$ cat src/rtl/sync_divider.sv
// sync_divider: programmable clock-enable divider that phase-aligns to an asynchronous sync pulse.
// Define SYNC_DIVIDER_MISS_DET_EN to compile in missing-sync detection while LOCKED.
module sync_divider #(
    parameter int DIV_WIDTH   = 16,
    parameter int SYNC_STAGES = 2,
    parameter int LOCK_COUNT  = 4,
    parameter int MISS_LIMIT  = 2
) (
    input  logic                 clk,
    input  logic                 reset,
    input  logic                 enable,
    input  logic [DIV_WIDTH-1:0] div,
    input  logic                 sync_in,
    input  logic                 err_clr,
    output logic                 div_out,
    output logic                 load,
    output logic                 load_val,
    output logic                 locked,
    output logic                 sync_err,
    output logic [DIV_WIDTH-1:0] phase
);

    typedef enum logic [1:0] {
        ST_IDLE    = 2'd0,
        ST_ACQUIRE = 2'd1,
        ST_TRACK   = 2'd2,
        ST_LOCKED  = 2'd3
    } state_t;

    localparam logic [DIV_WIDTH-1:0] DIV_MIN   = DIV_WIDTH'(2);
    localparam logic [3:0]           LOCK_LAST = 4'(LOCK_COUNT - 1);

    state_t                 state;
    state_t                 state_nxt;
    logic [SYNC_STAGES-1:0] sync_ff;
    logic                   sync_prev;
    logic                   sync_pulse;
    logic [DIV_WIDTH-1:0]   cnt;
    logic [DIV_WIDTH-1:0]   cnt_nxt;
    logic [DIV_WIDTH-1:0]   div_eff;
    logic [DIV_WIDTH-1:0]   div_eff_nxt;
    logic [DIV_WIDTH-1:0]   div_req;
    logic                   div_fresh;
    logic                   div_latch;
    logic [3:0]             match_cnt;
    logic [3:0]             match_nxt;
    logic                   wrap;
    logic                   aligned;
    logic                   realign;
    logic                   err_set;
    logic                   div_out_nxt;
    logic                   load_nxt;
    logic                   locked_nxt;
    logic                   sync_err_nxt;

`ifdef SYNC_DIVIDER_MISS_DET_EN
    localparam logic [3:0] MISS_LAST = 4'(MISS_LIMIT - 1);
    logic [3:0] miss_cnt;
    logic [3:0] miss_nxt;
`else
    logic [3:0] unused_miss_limit;
    assign unused_miss_limit = 4'(MISS_LIMIT);
`endif

    // Synchronizer chain plus a previous-value flop for rising-edge detection.
    always_ff @(posedge clk or negedge reset) begin
        if (!reset) begin
            sync_ff   <= '0;
            sync_prev <= 1'b0;
        end else begin
            // NOTE: non-blocking assignments so every flop samples the pre-edge value of its source.
            sync_ff   <= {sync_ff[SYNC_STAGES-2:0], sync_in};
            sync_prev <= sync_ff[SYNC_STAGES-1];
        end
    end

    assign sync_pulse = sync_ff[SYNC_STAGES-1] & ~sync_prev;
    assign div_req    = (div < DIV_MIN) ? DIV_MIN : div;
    assign wrap       = (cnt >= (div_eff - DIV_WIDTH'(1)));
    assign aligned    = sync_pulse & wrap;

    // Next-state logic; a pulse landing on the natural wrap counts as aligned.
    always_comb begin
        // NOTE: every variable gets a default first so no path can infer a latch.
        state_nxt = state;
        match_nxt = match_cnt;
        realign   = 1'b0;
        err_set   = 1'b0;
`ifdef SYNC_DIVIDER_MISS_DET_EN
        miss_nxt  = miss_cnt;
`endif
        case (state)
            ST_IDLE: begin
                if (enable) state_nxt = ST_ACQUIRE;
            end
            ST_ACQUIRE: begin
                if (sync_pulse) begin
                    realign   = 1'b1;
                    state_nxt = ST_TRACK;
                    match_nxt = '0;
                end
            end
            ST_TRACK: begin
                if (aligned) begin
                    if (match_cnt >= LOCK_LAST) begin
                        state_nxt = ST_LOCKED;
                        match_nxt = '0;
`ifdef SYNC_DIVIDER_MISS_DET_EN
                        miss_nxt  = '0;
`endif
                    end else begin
                        match_nxt = match_cnt + 4'd1;
                    end
                end else if (sync_pulse) begin
                    realign   = 1'b1;
                    match_nxt = '0;
                end
            end
            ST_LOCKED: begin
                if (sync_pulse && !aligned) begin
                    realign   = 1'b1;
                    err_set   = 1'b1;
                    state_nxt = ST_TRACK;
                    match_nxt = '0;
                end
`ifdef SYNC_DIVIDER_MISS_DET_EN
                else if (aligned) begin
                    miss_nxt = '0;
                end else if (wrap) begin
                    if (miss_cnt >= MISS_LAST) begin
                        err_set   = 1'b1;
                        state_nxt = ST_ACQUIRE;
                        miss_nxt  = '0;
                    end else begin
                        miss_nxt = miss_cnt + 4'd1;
                    end
                end
`endif
            end
            default: state_nxt = ST_IDLE;
        endcase

        if (!enable) begin
            state_nxt = ST_IDLE;
            match_nxt = '0;
            realign   = 1'b0;
            err_set   = 1'b0;
`ifdef SYNC_DIVIDER_MISS_DET_EN
            miss_nxt  = '0;
`endif
        end
    end

    // The ratio only changes where the counter restarts, so a period is never cut short.
    always_comb begin
        load_nxt    = realign;
        div_latch   = div_fresh | ((state != ST_IDLE) & (realign | wrap));
        div_eff_nxt = div_latch ? div_req : div_eff;
        if ((state == ST_IDLE) || (state_nxt == ST_IDLE) || realign || wrap) begin
            cnt_nxt = '0;
        end else begin
            cnt_nxt = cnt + DIV_WIDTH'(1);
        end
        div_out_nxt  = (state_nxt != ST_IDLE) && (cnt_nxt < (div_eff_nxt >> 1));
        locked_nxt   = (state_nxt == ST_LOCKED);
        sync_err_nxt = err_set | (sync_err & ~err_clr);
    end

    always_ff @(posedge clk or negedge reset) begin
        if (!reset) begin
            state     <= ST_IDLE;
            cnt       <= '0;
            div_eff   <= DIV_MIN;
            div_fresh <= 1'b1;
            match_cnt <= '0;
            div_out   <= 1'b0;
            load      <= 1'b0;
            locked    <= 1'b0;
            sync_err  <= 1'b0;
`ifdef SYNC_DIVIDER_MISS_DET_EN
            miss_cnt  <= '0;
`endif
        end else begin
            state     <= state_nxt;
            cnt       <= cnt_nxt;
            div_eff   <= div_eff_nxt;
            div_fresh <= 1'b0;
            match_cnt <= match_nxt;
            div_out   <= div_out_nxt;
            load      <= load_nxt;
            locked    <= locked_nxt;
            sync_err  <= sync_err_nxt;
`ifdef SYNC_DIVIDER_MISS_DET_EN
            miss_cnt  <= miss_nxt;
`endif
        end
    end

    assign phase    = cnt;
    assign load_val = 1'b1;

endmodule

$ cat config.mk
export PLATFORM = asap7
export DESIGN_NAME = sync_divider
export DESIGN_NICKNAME = d
export VERILOG_FILES = /design/src/rtl/sync_divider.sv
export SDC_FILE = /design/constraint.sdc
export NUM_CORES = 1
export LEC_CHECK = 0
export BUFFER_PORTS_ARGS = -buffer_cell BUFx2_ASAP7_75t_R
export CORE_UTILIZATION = 54
export CORNER = BC
export DETAILED_ROUTE_END_ITERATION = 10
export MAX_ROUTING_LAYER = M5
export PLACE_DENSITY = 0.78
export SYNTH_ARGS = -nofsm -noshare
export SYNTH_HDL_FRONTEND = slang
export SYNTH_SLANG_ARGS = --single-unit
$ cat constraint.sdc
# times in ps, capacitances in fF
create_clock -name clk -period 410 [get_ports clk]
set_input_delay 0 -clock clk [delete_from_list [all_inputs] [get_ports clk]]
set_output_delay 0 -clock clk [all_outputs]
set_load 0.5 [all_outputs]
==> results.yml, run 1 <==
outcome:
  outcome: "complete, but fails checks"
  violations: "hold timing"
drt:
  num_vias: 4388
  viasPerCell: 7.00
  drtPass1Iterations: 4
  route.antenna.remaining_nets: 0
  drt_iter0_markers: 114
  wl_per_cell_um: 1.90
  postRouteWirelength_um: 1190
  drc: 0
synthesis:
  synth.most_common_cell: "INVx1"
  synth.avg_cell_area_um2: 0.136
  synth-seq-cells: 46
  netlist.area_leader.share_pct: 31.9
  yosys-top-cells-count: "50 x INVx1, 46 x DFFASRHQNx1, 27 x AND2x2, 27 x NAND2x1, 25 x AO21x1"
  syn_area_um2: 54.7
  synth_area_leaders: "DFFASRHQNx1 32%, XNOR2x2 5.6%, AND2x2 4.3%"
  ys.flop_type: "DFFASRHQNx1"
  postSynth.asyncResetShare_pct: 100
  ys_warn_count: 1
  synth_cell_type_count: 50
  ys_seq_area_share_pct: 31.9
  synthCells: 403
  yosysTopAreaCell: "DFFASRHQNx1"
global_route:
  grt_overflow_total: 0
  grt_start_max_net_pins: 41
  gr-usage-m3_pct: 21.1
  grt_pass1_vias: 4005
  grt_usage_pct: 12.9
  use_m4_pct: 1.79
  grt_pass1_wl_um: 1910
  gr-max-usage-layer: "M2"
  use_m2_pct: 23.1
sta:
  setup_violations: 0
  drv_slew: 0
  layout_setup_ws_ps: 7.28
  relSlewSlack_pct: 50.3
  hold_ws_ps: -4.28
  skew_ps: 4.78
  tightest_slew_ps: 159
  fin_crit_sh_pct: 98.2
  hold_viol_final: 6
  period_minus_slack_ps: 403
  fmax_mhz: 2480
clock_tree:
  cts.clk_slew.worst_paths_ps: 30
  clock-sinks: 46
  cts_tree: "built"
  root_buffer: "BUFx2"
  ctsHtreeMaxLevel: 2
  cts_made_buffers: 5
  clk_latency_ps: 42
  clk_path_buf_depth: 2
floorplan:
  die_h_um: 12.1
  start_util_pct: 56.4
  core_region_area_um2: 97.1
  rows: 36
  die-area_um2: 146
  dieWidth_um: 12.1
  pin_count: 42
finish:
  fill_cells: 511
  seqCellArea_um2: 17.4
  multi_input_area_um2: 32.0
  insertedDiodeCount: 0
  area_growth_pct: 21.8
  utilization_pct: 68.7
  drive_gt1_share_pct: 46.5
  layout.nets: 576
place:
  dp_hpwl_um: 931
  dp_slack_ps: 7.75
  place.gp.congestion: 0.603
  io_buffers: 40
power_and_ir_drop:
  power.density_mw_per_mm2: 6210
  peakVddDrop_v: 0.00230
  p_leak_nw: 37.5
worst_hold_path:
  hold_class: "in2async"
worst_setup_path:
  crit_path_end_kind: "register"
  cp_max_fo: 5
  path_class: "reg2reg"
  arrival_ps: 430
  cp_data_required_time_ps: 438
  start_kind: "register"
job:
  cap_violations: 0
[final cells by class]
type                            count  share of cell area (%)
Multi-Input combinational cell    276                    48.1
Sequential cell                    46                    26.1
Timing Repair Buffer              124                    15.0
Inverter                           54                    3.63
Tap cell                           72                    3.15
Tie cell                           48                    3.15
Clock buffer                        6                   0.809
Clock inverter                      1                   0.109
[what timing repair did]
item | in CTS | in global routing
hold endpoints to repair | 67 | 1
resized for setup | 0 | 2
setup endpoints to repair | 0 | 1
setup buffers | 0 | 9
hold buffers | 47 | 1
[cells in the final DEF (no fill, tap or decap), types with 7 or more instances in the layout]
| master | synthesis | layout |
|---|---|---|
| NAND2x1 | 27 | 27 |
| AND2x2 | 27 | 27 |
| OA21x2 | 15 | 15 |
| BUFx6f | 5 | 7 |
| BUFx3 | 3 | 29 |
| INVx1 | 50 | 50 |
| OR2x2 | 10 | 10 |
| OR3x1 | 10 | 10 |
| AO21x1 | 25 | 24 |
| BUFx2 | 8 | 93 |
| OA211x2 | 14 | 14 |
| AND3x1 | 20 | 20 |
| TIEHIx1 | 1 | 47 |
| DFFASRHQNx1 | 46 | 46 |
| XNOR2x2 | 19 | 19 |
| NOR2x1 | 17 | 17 |
[metrics by stage]
stage / area (µm²) / power [W] / hold WS (ps) / setup TNS (ps) / std cells
after global routing: 66.7 / 0.000428 / 0.514 / -0.0683 / 627
after global placement: 61.7 / 0.000312 / 1.19 / 0 / 563
final: 66.7 / 0.000414 / -4.28 / 0 / 627
after floorplan: 56.7 / 0.000289 / -25.8 / 0 / 449
after detailed placement: 61.7 / 0.000315 / 1.24 / 0 / 563
after CTS: 65.7 / 0.000407 / 0.384 / 0 / 617
[flip-flops by register name, summed over array words and instances, names as in the netlist]
register,cells
div_eff,16
div_fresh,1
div_out,1
load,1
locked,1
match_cnt,4
phase,16
state,2
sync_err,1
sync_ff,2
sync_prev,1
[routing by layer]
metal	wire (µm)	vias up
M1	-	1641
M2	416	2393
M3	619	322
M4	132	32
M5	26	0
M6	0	0
M7	0	-
[cell families (layout without fill, tap and decap cells)]
family                     count (synthesis)  in the layout  synth area share, %
adders and majority gates                  1              1                0.240
DFF                                       46             46                 31.9
AOI/OAI and AO/OA                        101            101                 23.6
and+or+nand+nor                          147            147                 26.7
other                                      2             48                0.160
xor gates and xnor gates                  27             27                 7.96
buffers and inverters                     79            185                 9.48
[final timing paths]
| kind | from | depth (start not counted) | slack [ps] | to |
|---|---|---|---|---|
| max in group asynchronous | reset | 3 | 340 | div_eff[1]$_DFF_PN1_ |
| min reg2reg | sync_ff[0]$_DFF_PN0_ | 1 | 32 | sync_ff[1]$_DFF_PN0_ |
| min in group clk | enable | 5 | 2 | match_cnt[2]$_DFFE_PN0P_ |
| min | reset | 3 | -4 | sync_prev$_DFF_PN0_ |
| max reg2reg | div_eff[3]$_DFF_PN0_ | 15 | 7 | div_out$_DFF_PN0_ |
| max | div_eff[3]$_DFF_PN0_ | 15 | 7 | div_out$_DFF_PN0_ |
[critical path, stage by stage (launching register included)]
cell	delay, ps
DFFASRHQNx1	53
AND4x2	33
AND5x2	36
AOI22x1	10
OR4x1	33
OR5x1	34
AO21x2	23
AO32x2	36
BUFx6f	17
OR2x4	23
NAND2x2	10
INVx2	7
XNOR2x2	20
AND5x2	20
AO221x1	23
AOI21x1	10
[power breakdown]
| part | total (W) | switching (W) | internal [W] |
|---|---|---|---|
| Clock | 0.0000832 | 0.0000542 | 0.0000291 |
| Combinational | 0.000189 | 0.0000933 | 0.0000955 |
| Sequential | 0.000142 | 0.0000118 | 0.000130 |
| Total | 0.000414 | 0.000159 | 0.000255 |
(Power assumes the default switching activity.)
==> run 2: changes to the inputs <==
CORE_MARGIN = 1.5   (was unset)
PLACE_DENSITY = 0.81   (was 0.78)
==> run 2 against run 1 <==
  * The run now ends clean
  * Global-route usage shrank 1.3 points
  * Flip-flop and latch count did not move
  * Maximum frequency shrank 1.1%
==> results.yml, run 2 (synthesized netlist as in run 1, its figures left out) <==
outcome:
  outcome: "complete, no violations"
finish:
  area_growth_pct: 21.9
  final_common_cell: "BUFx2"
  fill_cells: 479
  mostFrequentLayoutCells: "97 x BUFx2, 50 x INVx1, 47 x TIEHIx1, 46 x DFFASRHQNx1"
  fin_cells: 627
  drive_gt1_share_pct: 46.5
  fin_area_um2: 66.7
  insertedDiodeCount: 0
  layout.nets: 575
  utilization_pct: 68.3
sta:
  period_minus_slack_ps: 407
  relSlewSlack_pct: 71.8
  hold_viol_final: 0
  setup_violations: 0
  layout_setup_ws_ps: 2.90
  drv_slew: 0
  skew_ps: 5.39
  fmax_mhz: 2460
  tightest_slew_ps: 90.1
  fin_crit_sh_pct: 99.3
  rsz0062_at_grt: "yes"
floorplan:
  die-area_um2: 171
  core_region_area_um2: 97.6
  die_h_um: 13.1
  rows: 36
  pin_count: 42
  dieWidth_um: 13.1
  start_util_pct: 56.1
drt:
  m4_length_um: 146
  wl_per_cell_um: 1.98
  route.antenna.remaining_nets: 0
  drt_iter0_markers: 125
  postRouteWirelength_um: 1240
  wl_m3_um: 646
  drtPass1Iterations: 4
  viasPerCell: 7.00
  num_vias: 4387
  drc: 0
  m2_length_um: 418
clock_tree:
  cts_made_buffers: 5
  cts_tree: "built"
  clock-sinks: 46
  cts.clk_slew.worst_paths_ps: 33
  clk_path_buf_depth: 2
  clk_latency_ps: 42
  root_buffer: "BUFx2"
  ctsHtreeMaxLevel: 2
worst_setup_path:
  crit_path_end_kind: "register"
  reg2reg_from: "div_eff[0]$_DFFE_PN0P_"
  start_kind: "register"
  cp_max_fo: 7
  reg2reg_slack_ps: 3
  arrival_ps: 436
  crit_start: "div_eff[0]$_DFFE_PN0P_"
  path_class: "reg2reg"
  cp_data_required_time_ps: 439
global_route:
  grt_start_max_net_pins: 25
  grt_pass1_vias: 4048
  grt_pass1_wl_um: 1970
  grt_overflow_total: 0
  grt_usage_pct: 11.6
power_and_ir_drop:
  p_int_w: 0.000270
  switching_share_pct: 37.8
  pwr-share-comb_pct: 42.6
  p_leak_nw: 37.4
  power.density_mw_per_mm2: 6500
  pwr-share-clk_pct: 24.0
  power.net_switching_w: 0.000164
  seqPwrFrac_pct: 33.4
  peakVddDrop_v: 0.00243
place:
  dp_slack_ps: 5.95
  io_buffers: 40
  place.gp.congestion: 0.574
  place_area_um2: 60.9
  dp_hpwl_um: 935
  place_inst: 557
worst_hold_path:
  hold_class: "in2async"
job:
  cap_violations: 0
## run 2: cell count changes in the layout (fill, tap and decap cells not counted)
| cell | previous run | this run |
|---|---|---|
| BUFx12 | 0 | 1 |
| BUFx2 | 93 | 97 |
| BUFx3 | 29 | 25 |
| BUFx4f | 0 | 1 |
| BUFx6f | 7 | 5 |
| INVx3 | 1 | 0 |
| INVx4 | 0 | 1 |
## run 2: final cells by class
type,count,area (µm²),area share (%)
Clock buffer,7,0.773,1.16
Timing Repair Buffer,123,9.74,14.6
Tie cell,48,2.10,3.15
Multi-Input combinational cell,276,32.0,48.0
Inverter,54,2.42,3.63
Clock inverter,1,0.0875,0.131
Sequential cell,46,17.4,26.1
Tap cell,72,2.10,3.15
## run 2: critical path, stage by stage, from the launching register on
cell and delay (ps):
DFFASRHQNx1 51, BUFx3 17, AND4x2 29, AND5x2 34, AOI22x1 10, OR4x1 31, OR5x1 34, AO21x2 23
AO32x2 38, BUFx6f 21, NAND2x2 10, NAND2x2 9, INVx2 7, XNOR2x2 25, AND5x2 20, AO221x1 24
AOI21x1 10
## run 2: worst paths after layout
kind,to,cells past startpoint
max,div_out$_DFF_PN0_,16
min,div_eff[7]$_DFF_PN0_,4
max reg2reg,div_out$_DFF_PN0_,16
min reg2reg,sync_ff[1]$_DFF_PN0_,1
max in group asynchronous,phase[14]$_DFF_PN0_,5
min in group clk,match_cnt[3]$_DFFE_PN0P_,5
## run 2: power by group through the flow
| stage | sequential [W] | combinational [W] | clock (W) |
|---|---|---|---|
| after floorplan | 0.000144 | 0.000145 | 0 |
| after global placement | 0.000149 | 0.000158 | 0 |
| after detailed placement | 0.000149 | 0.000160 | 0 |
| after CTS | 0.000145 | 0.000174 | 0.000105 |
| after global routing | 0.000146 | 0.000191 | 0.000109 |
| final | 0.000145 | 0.000185 | 0.000104 |
## run 2: layer usage
metal,track usage (%),part of all wire (%)
M2,20.0,34
M3,19.5,52
M4,1.80,12
M5,1.78,2.3
M6,-,0
M7,-,0
## run 2: stage by stage
stage | hold slack, ps | setup TNS, ps | power (W)
floorplan | -25.8 | 0 | 0.000289
global placement | 1.20 | 0 | 0.000307
detailed placement | 1.35 | 0 | 0.000309
CTS | 0.349 | 0 | 0.000424
global route | 0.842 | -5.03 | 0.000446
finish | 1.74 | 0 | 0.000433
## run 2: repair_timing
action / in CTS / in global routing
setup buffers: 1 / 8
hold buffers: 50 / 1
endpoints found under the setup margin: 1 / 1
gates resized for setup: 0 / 6
endpoints found under the hold margin: 68 / 1
pin swaps: 0 / 5
cloned: 1 / 1
==> run 3: changes to the inputs <==
CAP_MARGIN = 25   (was unset)
PLACE_DENSITY = 0.8   (was 0.81)
==> run 3 against run 2 <==
  * Utilization shrank 0.52 points
  * Global-route usage down 0.39 points
  * Combinational power decreased by 2%
  * Highest routed layer unchanged
  * Critical endpoint unchanged
  * First-iteration DRC count decreased by 25%
  * Power fell by 7.1%
  * Maximum frequency rose by 1.2%
  * Worst setup slack better by 4.8 ps
==> results.yml, run 3 (synthesized netlist as in run 1, its figures left out) <==
power_and_ir_drop:
  seqPwrFrac_pct: 35.7
  switching_share_pct: 39.5
  p_leak_nw: 36.8
  power.total_w: 0.000403
  p_int_w: 0.000244
  pwr-share-comb_pct: 45.0
  pwr-share-clk_pct: 19.3
  power.density_mw_per_mm2: 6080
  peakVddDrop_v: 0.00202
  power.net_switching_w: 0.000159
finish:
  final_common_cell: "BUFx2"
  drive_gt1_share_pct: 46.3
  fill_cells: 474
  layout.nets: 573
  utilization_pct: 67.8
  multi_input_area_um2: 32.0
  insertedDiodeCount: 0
  fin_area_um2: 66.2
  seqCellArea_um2: 17.4
  area_growth_pct: 20.9
  mostFrequentLayoutCells: "97 x BUFx2, 50 x INVx1, 47 x TIEHIx1, 46 x DFFASRHQNx1"
clock_tree:
  ctsHtreeMaxLevel: 2
  cts_made_buffers: 5
  cts_tree: "built"
  clk_latency_ps: 42
  cts.clk_slew.worst_paths_ps: 31
  clock-sinks: 46
  root_buffer: "BUFx2"
  clk_path_buf_depth: 2
sta:
  tightest_slew_ps: 87.5
  fin_crit_sh_pct: 98.1
  drv_slew: 0
  skew_ps: 4.45
  relSlewSlack_pct: 72.7
  fmax_mhz: 2490
  period_minus_slack_ps: 402
  hold_viol_final: 0
  setup_violations: 0
floorplan:
  die-area_um2: 171
  pin_count: 42
  die_h_um: 13.1
  core_region_area_um2: 97.6
  rows: 36
  start_util_pct: 56.1
  dieWidth_um: 13.1
worst_setup_path:
  path_class: "reg2reg"
  cp_max_fo: 8
  critPathSlowestCell: "DFFASRHQNx1"
  path_cells: "BUFx3 -> AND2x2 -> AND5x2 -> XNOR2x2 -> AO21x1 -> OR5x1 -> AO21x2 -> AO32x2 -> BUFx6f -> AO21x2 -> OA221x2 -> OR3x1 -> AO221x1 -> AOI21x1"
  reg2reg_slack_ps: 8
  cp_data_required_time_ps: 438
  arrival_ps: 430
  crit_top_cell: "AO21x2"
  crit_path_end_kind: "register"
  critPathMaxStageDelay_ps: 51
  start_kind: "register"
drt:
  drt_iter0_markers: 94
  route.antenna.remaining_nets: 0
  drc: 0
  drtPass1Iterations: 3
  viasPerCell: 6.84
  postRouteWirelength_um: 1190
  m4_length_um: 120
  wl_m3_um: 631
  wl_per_cell_um: 1.91
  m2_length_um: 406
  num_vias: 4273
place:
  place_area_um2: 60.9
  io_buffers: 40
  dp_hpwl_um: 901
  place.gp.congestion: 0.575
global_route:
  grt_usage_pct: 11.2
  grt_overflow_total: 0
  grt_start_max_net_pins: 26
  grt_pass1_vias: 3982
  grt_pass1_wl_um: 1900
outcome:
  outcome: "complete, no violations"
worst_hold_path:
  hold_class: "in2async"
job:
  cap_violations: 0
==> run 3: cell count changes in the layout (fill, tap and decap cells not counted), sizes merged <==
cell / change
BUF: -3
INV: +1
==> run 3: power by group through the flow <==
stage | sequential [W] | clock, W | combinational, W
after detailed placement | 0.000147 | 0 | 0.000161
after global routing | 0.000144 | 0.0000831 | 0.000188
after CTS | 0.000143 | 0.0000781 | 0.000173
after global placement | 0.000147 | 0 | 0.000160
final | 0.000144 | 0.0000778 | 0.000181
after floorplan | 0.000144 | 0 | 0.000145
==> run 3: layout make-up <==
type | instances | area share (%)
inverters | 54 | 3.66
clock inverters | 2 | 0.242
tie cells | 48 | 3.17
repair buffers | 121 | 14.3
clock buffers | 6 | 0.661
multi-input cells | 276 | 48.4
flip-flops and latches | 46 | 26.3
well taps | 72 | 3.17
==> run 3: worst paths after layout <==
kind / cells after the start / endpoint / from
worst max register to register: 14 / div_out$_DFF_PN0_ / div_eff[6]$_DFF_PN0_
worst min-delay path: 4 / div_eff[2]$_DFF_PN0_ / reset
worst min register to register: 1 / sync_ff[1]$_DFF_PN0_ / sync_ff[0]$_DFF_PN0_
min in group clk: 4 / state[1]$_DFF_PN0_ / enable
max in group asynchronous: 5 / div_eff[14]$_DFF_PN0_ / reset
worst max-delay path: 14 / div_out$_DFF_PN0_ / div_eff[6]$_DFF_PN0_
==> run 3: timing repair <==
action	CTS	global route
setup buffers	0	8
hold endpoints to repair	67	1
resized for setup	0	7
hold buffers	50	1
setup endpoints to repair	0	1
==> run 3: per-layer routing <==
metal	share of wire, %	track usage [%]
M3	53	18.9
M5	2.8	2.07
M4	10	1.71
M2	34	18.9
M6	0	-
M7	0	-
==> run 3: critical path, delay by kind of cell, from the launching register on <==
family | cells | cell delay (ps)
xor gates and xnor gates | 1 | 28
and+or+nand+nor | 4 | 103
AOI/OAI and AO/OA | 7 | 163
buffers and inverters | 2 | 40
DFF | 1 | 51
==> run 3: stage by stage <==
step	hold slack [ps]	setup TNS, ps	cells	setup slack [ps]
after floorplan	-25.8	0	449	10.2
final	0.529	0	625	7.65
after global routing	1.00	-0.0648	625	-0.0648
after detailed placement	1.16	0	557	15.0
after CTS	0.787	0	615	9.00
after global placement	1.20	0	557	18.0
